--- src/rtl/serial_pkg.sv ---
// Shared definitions for the serial bit-link transmit and receive blocks.
// Holds the default word width, the transmitter FSM encoding and the bit order.
package serial_pkg;

    localparam int unsigned W_DEFAULT = 4;

    localparam bit MSB_FIRST = 1'b1;

    typedef enum logic {
        IDLE,
        SHIFT
    } tx_state_t;

endpackage

--- src/rtl/serial_tx_fifo.sv ---
// Show-ahead synchronous FIFO feeding the serial transmitter shift register.
// dout always presents the head word; pushes when full and pops when empty are ignored.
module serial_tx_fifo #(
    parameter int unsigned W     = 4,
    parameter int unsigned DEPTH = 2
) (
    input  logic                     clk,
    input  logic                     rst,
    input  logic                     push,
    input  logic                     pop,
    input  logic [W-1:0]             din,
    output logic [W-1:0]             dout,
    output logic                     full,
    output logic                     empty,
    output logic [$clog2(DEPTH):0]   level
);

    localparam int unsigned AW = $clog2(DEPTH);

    logic [W-1:0]  mem [DEPTH];
    logic [AW-1:0] wr_ptr;
    logic [AW-1:0] rd_ptr;
    logic [AW:0]   count;
    logic          do_push;
    logic          do_pop;

    assign full    = (count == (AW+1)'(DEPTH));
    assign empty   = (count == '0);
    assign level   = count;
    assign dout    = mem[rd_ptr];
    assign do_push = push && !full;
    assign do_pop  = pop && !empty;

    always_ff @(posedge clk) begin
        if (do_push) begin
            mem[wr_ptr] <= din;
        end
    end

    // Pointers wrap naturally because DEPTH is a power of two.
    always_ff @(posedge clk) begin
        if (rst) begin
            wr_ptr <= '0;
            rd_ptr <= '0;
            count  <= '0;
        end else begin
            if (do_push) begin
                wr_ptr <= wr_ptr + 1'b1;
            end
            if (do_pop) begin
                rd_ptr <= rd_ptr + 1'b1;
            end
            case ({do_push, do_pop})
                2'b10:   count <= count + 1'b1;
                2'b01:   count <= count - 1'b1;
                default: count <= count;
            endcase
        end
    end

endmodule

--- src/rtl/serial_word_tx.sv ---
// Parallel-in, serial-out word transmitter with first/last framing strobes.
// Words are buffered in a small FIFO and shifted out one bit per CS=1 edge.
module serial_word_tx
    import serial_pkg::*;
#(
    parameter int unsigned W     = W_DEFAULT,
    parameter int unsigned DEPTH = 2
) (
    input  logic                     clk,
    input  logic                     rst,
    input  logic                     CS,
    input  logic [W-1:0]             in_data,
    input  logic                     in_valid,
    output logic                     in_ready,
    output logic                     sout,
    output logic                     sout_valid,
    output logic                     sout_first,
    output logic                     sout_last,
    output logic [$clog2(DEPTH):0]   level
);

    localparam int unsigned CW   = $clog2(W);
    localparam logic [CW-1:0] LAST = CW'(W - 1);

    tx_state_t     state;
    logic [W-1:0]  shreg;
    logic [CW-1:0] bitcnt;

    logic [W-1:0]  head;
    logic          full;
    logic          empty;
    logic          push;
    logic          load;
    logic          at_last;

    assign in_ready = !full && !rst;
    assign push     = in_valid && in_ready;
    assign at_last  = (state == SHIFT) && (bitcnt == LAST);

    // A load both fills shreg and pops the head, so it is the FIFO's only pop source.
    always_comb begin
        load = 1'b0;
        if (CS && !empty && ((state == IDLE) || at_last)) begin
            load = 1'b1;
        end
    end

    serial_tx_fifo #(
        .W     (W),
        .DEPTH (DEPTH)
    ) u_fifo (
        .clk   (clk),
        .rst   (rst),
        .push  (push),
        .pop   (load),
        .din   (in_data),
        .dout  (head),
        .full  (full),
        .empty (empty),
        .level (level)
    );

    always_ff @(posedge clk) begin
        if (rst) begin
            state  <= IDLE;
            shreg  <= '0;
            bitcnt <= '0;
        end else if (CS) begin
            if (load) begin
                shreg  <= head;
                bitcnt <= '0;
                state  <= SHIFT;
            end else begin
                case (state)
                    IDLE: begin
                        state <= IDLE;
                    end
                    SHIFT: begin
                        if (bitcnt != LAST) begin
                            shreg  <= MSB_FIRST ? {shreg[W-2:0], 1'b0} : {1'b0, shreg[W-1:1]};
                            bitcnt <= bitcnt + 1'b1;
                        end else begin
                            shreg  <= '0;
                            bitcnt <= '0;
                            state  <= IDLE;
                        end
                    end
                    default: state <= IDLE;
                endcase
            end
        end
    end

    // shreg is cleared whenever the FSM is idle, so sout needs no state qualification.
    assign sout       = MSB_FIRST ? shreg[W-1] : shreg[0];
    assign sout_valid = (state == SHIFT);
    assign sout_first = (state == SHIFT) && (bitcnt == '0);
    assign sout_last  = at_last;

endmodule

--- config.mk ---
export PLATFORM = asap7
export DESIGN_NAME = serial_word_tx
export DESIGN_NICKNAME = d
export VERILOG_FILES = /design/src/rtl/serial_pkg.sv /design/src/rtl/serial_tx_fifo.sv /design/src/rtl/serial_word_tx.sv
export SDC_FILE = /design/constraint.sdc
export NUM_CORES = 1
export LEC_CHECK = 0
export ABC_AREA = 1
export BUFFER_PORTS_ARGS = -buffer_cell BUFx3_ASAP7_75t_R
export CAP_MARGIN = 20
export CORE_ASPECT_RATIO = 0.75
export CORE_MARGIN = 1.2
export CORE_UTILIZATION = 45
export CORNER = WC
export DETAILED_ROUTE_END_ITERATION = 8
export GPL_TIMING_DRIVEN = 0
export PLACE_DENSITY = 0.66
export SYNTH_ARGS = -nofsm -noshare
export SYNTH_HDL_FRONTEND = slang
export SYNTH_SLANG_ARGS = --single-unit
--- constraint.sdc ---
# times in ps, capacitances in fF
create_clock -name clk -period 930 [get_ports clk]
set_clock_uncertainty 20 [all_clocks]
set_input_delay 0 -clock clk [delete_from_list [all_inputs] [get_ports clk]]
set_output_delay 0 -clock clk [all_outputs]
set_load 1 [all_outputs]
==> impl_metrics.ini <==
[job]
cap_viol_max_count = 0

[routing]
route.detailed.wl_per_inst_um = 1.243
detailroute.wirelength.m4_um = 17
wl_m2_um = 97
ant_nets = 0
detailroute.via_count = 967
highest-signal-layer = M5
drt_wl_total_um = 225
drc_viols = 0
dr.pass1.iters = 2
number_of_design_rule_violations_left_by_the_first_detailed_router_iteration = 7
detailroute.wirelength.m3_um = 99
drt-vias-per-instance = 5.343

[cells_and_area]
finish.cell_count_without_fillers = 181
final_nets = 156
num_antenna_cells = 0
layout-drive-gt1-share_pct = 48.30
design_area_um2 = 18.66
layout-area-overhead-vs-synth_pct = 27.24
layout.core_utilization_pct = 62.23
num-fill-cells = 169

[power_and_ir_drop]
report.power.total_mw = 0.09946
power_frac_clock_pct = 10.2
p_leak_nw = 230.6
cellInternalPower_mw = 0.06443
power_density_mw_per_mm2 = 5330
power.switching_fraction_pct = 34.99
p_seq_share_pct = 41.5
vdd_drop_max_v = 0.0009770
total_switching_power_mw = 0.03480
comb_power_share_pct = 48.2

[die]
core_um2 = 29.99
die-height_um = 7.344
pin_count = 15
initial_utilization_pct = 48.90
fp-row-count = 17
die-area_um2 = 66.04
die_w_um = 8.992

[critical_path]
critPathMaxStageDelay_ps = 116
worst_path_maximum_fanout = 8
cp-end-kind = register
critical_path_arrival_ps = 406
critPathRequiredTime_ps = 958
worst-setup-path-type = register to register
worst_path_bufs_invs = 1
crit_path_start_kind = register
cpMaxStageDelayCell = DFFHQNx1
cp_cell_sequence = AOI21x1 -> AOI21x1 -> INVx1 -> OA21x2 -> AOI21x1
critical_path.top_delay_family = compound AO/OA/AOI/OAI gates
worst-r2r-setup-slack_ps = 552
critical_path.most_common_cell = AOI21x1

[logic_synthesis]
yosys_most_used_dff = DFFHQNx1
yosys_warning_count = 1
synth.avg_cell_area_um2 = 0.1346
synth-seq-area-share_pct = 39.76
post_synth_inst_count = 109
adder_cell_share_of_the_synthesized_area_pct = 0
post_synth_instance_area_um2 = 14.67
synth-async-reset-ratio_pct = 0
synth_compound_gate_area_share_pct = 28.53
synth.ff_latch_count = 20
syn_nets = 117
synth_simple_gate_area_share_pct = 21.87
synth_comb_area_leader = compound AO/OA/AOI/OAI gates
synth_cell_type_count = 23
post_synth_xor_area_fraction_pct = 2.187

[sta]
setup_viol = 0
tcrit_tclk_final_pct = 40.65
fmax_ghz = 2.645
relSlewSlack_pct = 68.02
max_slew.worst_pin.slew_ps = 102.3
hold_viol = 0
postLayoutSetupSlackWorst_ps = 552.0
worst_hold_slack_ps = 2.992
setup_tns_ps = 0
maxSlewViolCount = 0
unrepaired_setup_endpoints_after_global_routing = no
min_period_ps = 378.0

[clocking]
cts_tree = built
numClockSinks = 20
insertion_delay_ps = 69
post_cts_clock_slew_at_the_launch_and_capture_registers_of_the_worst_setup_and_hold_paths_ps = 53
cts_buffers = 3
post_cts_resize_count = 0
htree_num_levels = 1
cts.path.max_buffers = 2
clock-root-buffer = BUFx2

[global_routing]
global_route.usage.total_pct = 4.856
grt_pass1_wl_um = 405
globalRoute.totalOverflow = 0
first_global_vias = 1010
grt_max_degree = 12

[placed_design]
post-dp-hpwl_um = 174
pre_cts_slack_ps = 558.4
gp_routability_congestion = 0.5013
placedInstanceArea_um2 = 16.80
placement.io_buffers = 13
dpl.cell_count = 156

[worst_hold_path]
hold_path_class = primary input to register

[run_status]
run_status = completed
cell type report:
| cell class | instances | area (um^2) | area share [%] |
|---|---|---|---|
| tap | 34 | 0.9914 | 5.312 |
| timing repair buffer | 34 | 2.668 | 14.30 |
| inverter | 12 | 0.6415 | 3.437 |
| buffer | 3 | 0.4811 | 2.578 |
| clock buffer | 4 | 0.3353 | 1.797 |
| multi-input combinational | 74 | 7.713 | 41.33 |
| sequential | 20 | 5.832 | 31.25 |
metal layers:
metal,global-route usage [%],up-vias
M3,9.500,33
M7,0,-
M5,1.861,0
M4,2.351,12
M6,0,0
M1,-,431
M2,10.01,491
worst paths after layout:
kind                                       from       end  cells past startpoint
worst max register to register  u_fifo.level[0]  shreg[1]                      5
worst max-delay path            u_fifo.level[0]  shreg[1]                      5
worst min-delay path                        rst  shreg[3]                      5
worst min register to register         shreg[0]  shreg[1]                      3
registers in the layout (all words and copies together) (netlist names), named ones only:
signal         cells
u_fifo.level       2
shreg              4
u_fifo.mem         8
u_fifo.rd_ptr      1
u_fifo.wr_ptr      1
bitcnt             2
sout_valid         1
synth_stat cells (3+ instances only):
master / n / area share, %
AOI21x1: 11 / 8.7
AO21x1: 12 / 7.2
INVx1: 8 / 2.4
NOR2x1: 15 / 8.9
DFFHQNx1: 20 / 40
AO21x2: 4 / 2.8
OA21x2: 9 / 6.3
AND2x2: 5 / 3.0
NAND2x1: 4 / 2.4
OAI21x1: 3 / 2.4
cell usage in the layout, fill, tap and decap left out, drive strengths merged:
cell type  instances
INV               12
AO21              16
AOI211             1
DFFHQN            20
AND3               1
OA21               9
AOI21             11
OR3                2
OAI21              3
XOR2               2
NAND2              6
BUF               41
NOR2              17
AND2               6
power by group through the flow:
stage | Combinational [mW] | Clock [mW] | Sequential (mW)
after floorplan | 0.0381 | 0 | 0.0417
after global placement | 0.0443 | 0 | 0.0423
after detailed placement | 0.0448 | 0 | 0.0424
after CTS | 0.0484 | 0.0105 | 0.0414
after global routing | 0.0510 | 0.0110 | 0.0420
final | 0.0480 | 0.0102 | 0.0413
worst reg2reg max path, stage by stage, from the launching register on:
cell and delay, ps:
DFFHQNx1 116, AOI21x1 48, AOI21x1 65, INVx1 51, OA21x2 40, AOI21x1 17
repair_timing:
| item | 4_1_cts | 5_1_grt |
|---|---|---|
| hold buffers | 21 | 0 |
| hold endpoints to repair | 20 | 0 |
| setup buffers | 0 | 0 |
cells by family (layout without fill, tap and decap cells):
logic type / after synthesis / count (layout)
AO/OA/AOI/OAI: 40 / 40
AND/OR/NAND/NOR: 32 / 32
flip-flops: 20 / 20
buffers and inverters: 15 / 53
XOR/XNOR: 2 / 2
Note: power is estimated with default switching activity, not from simulation.
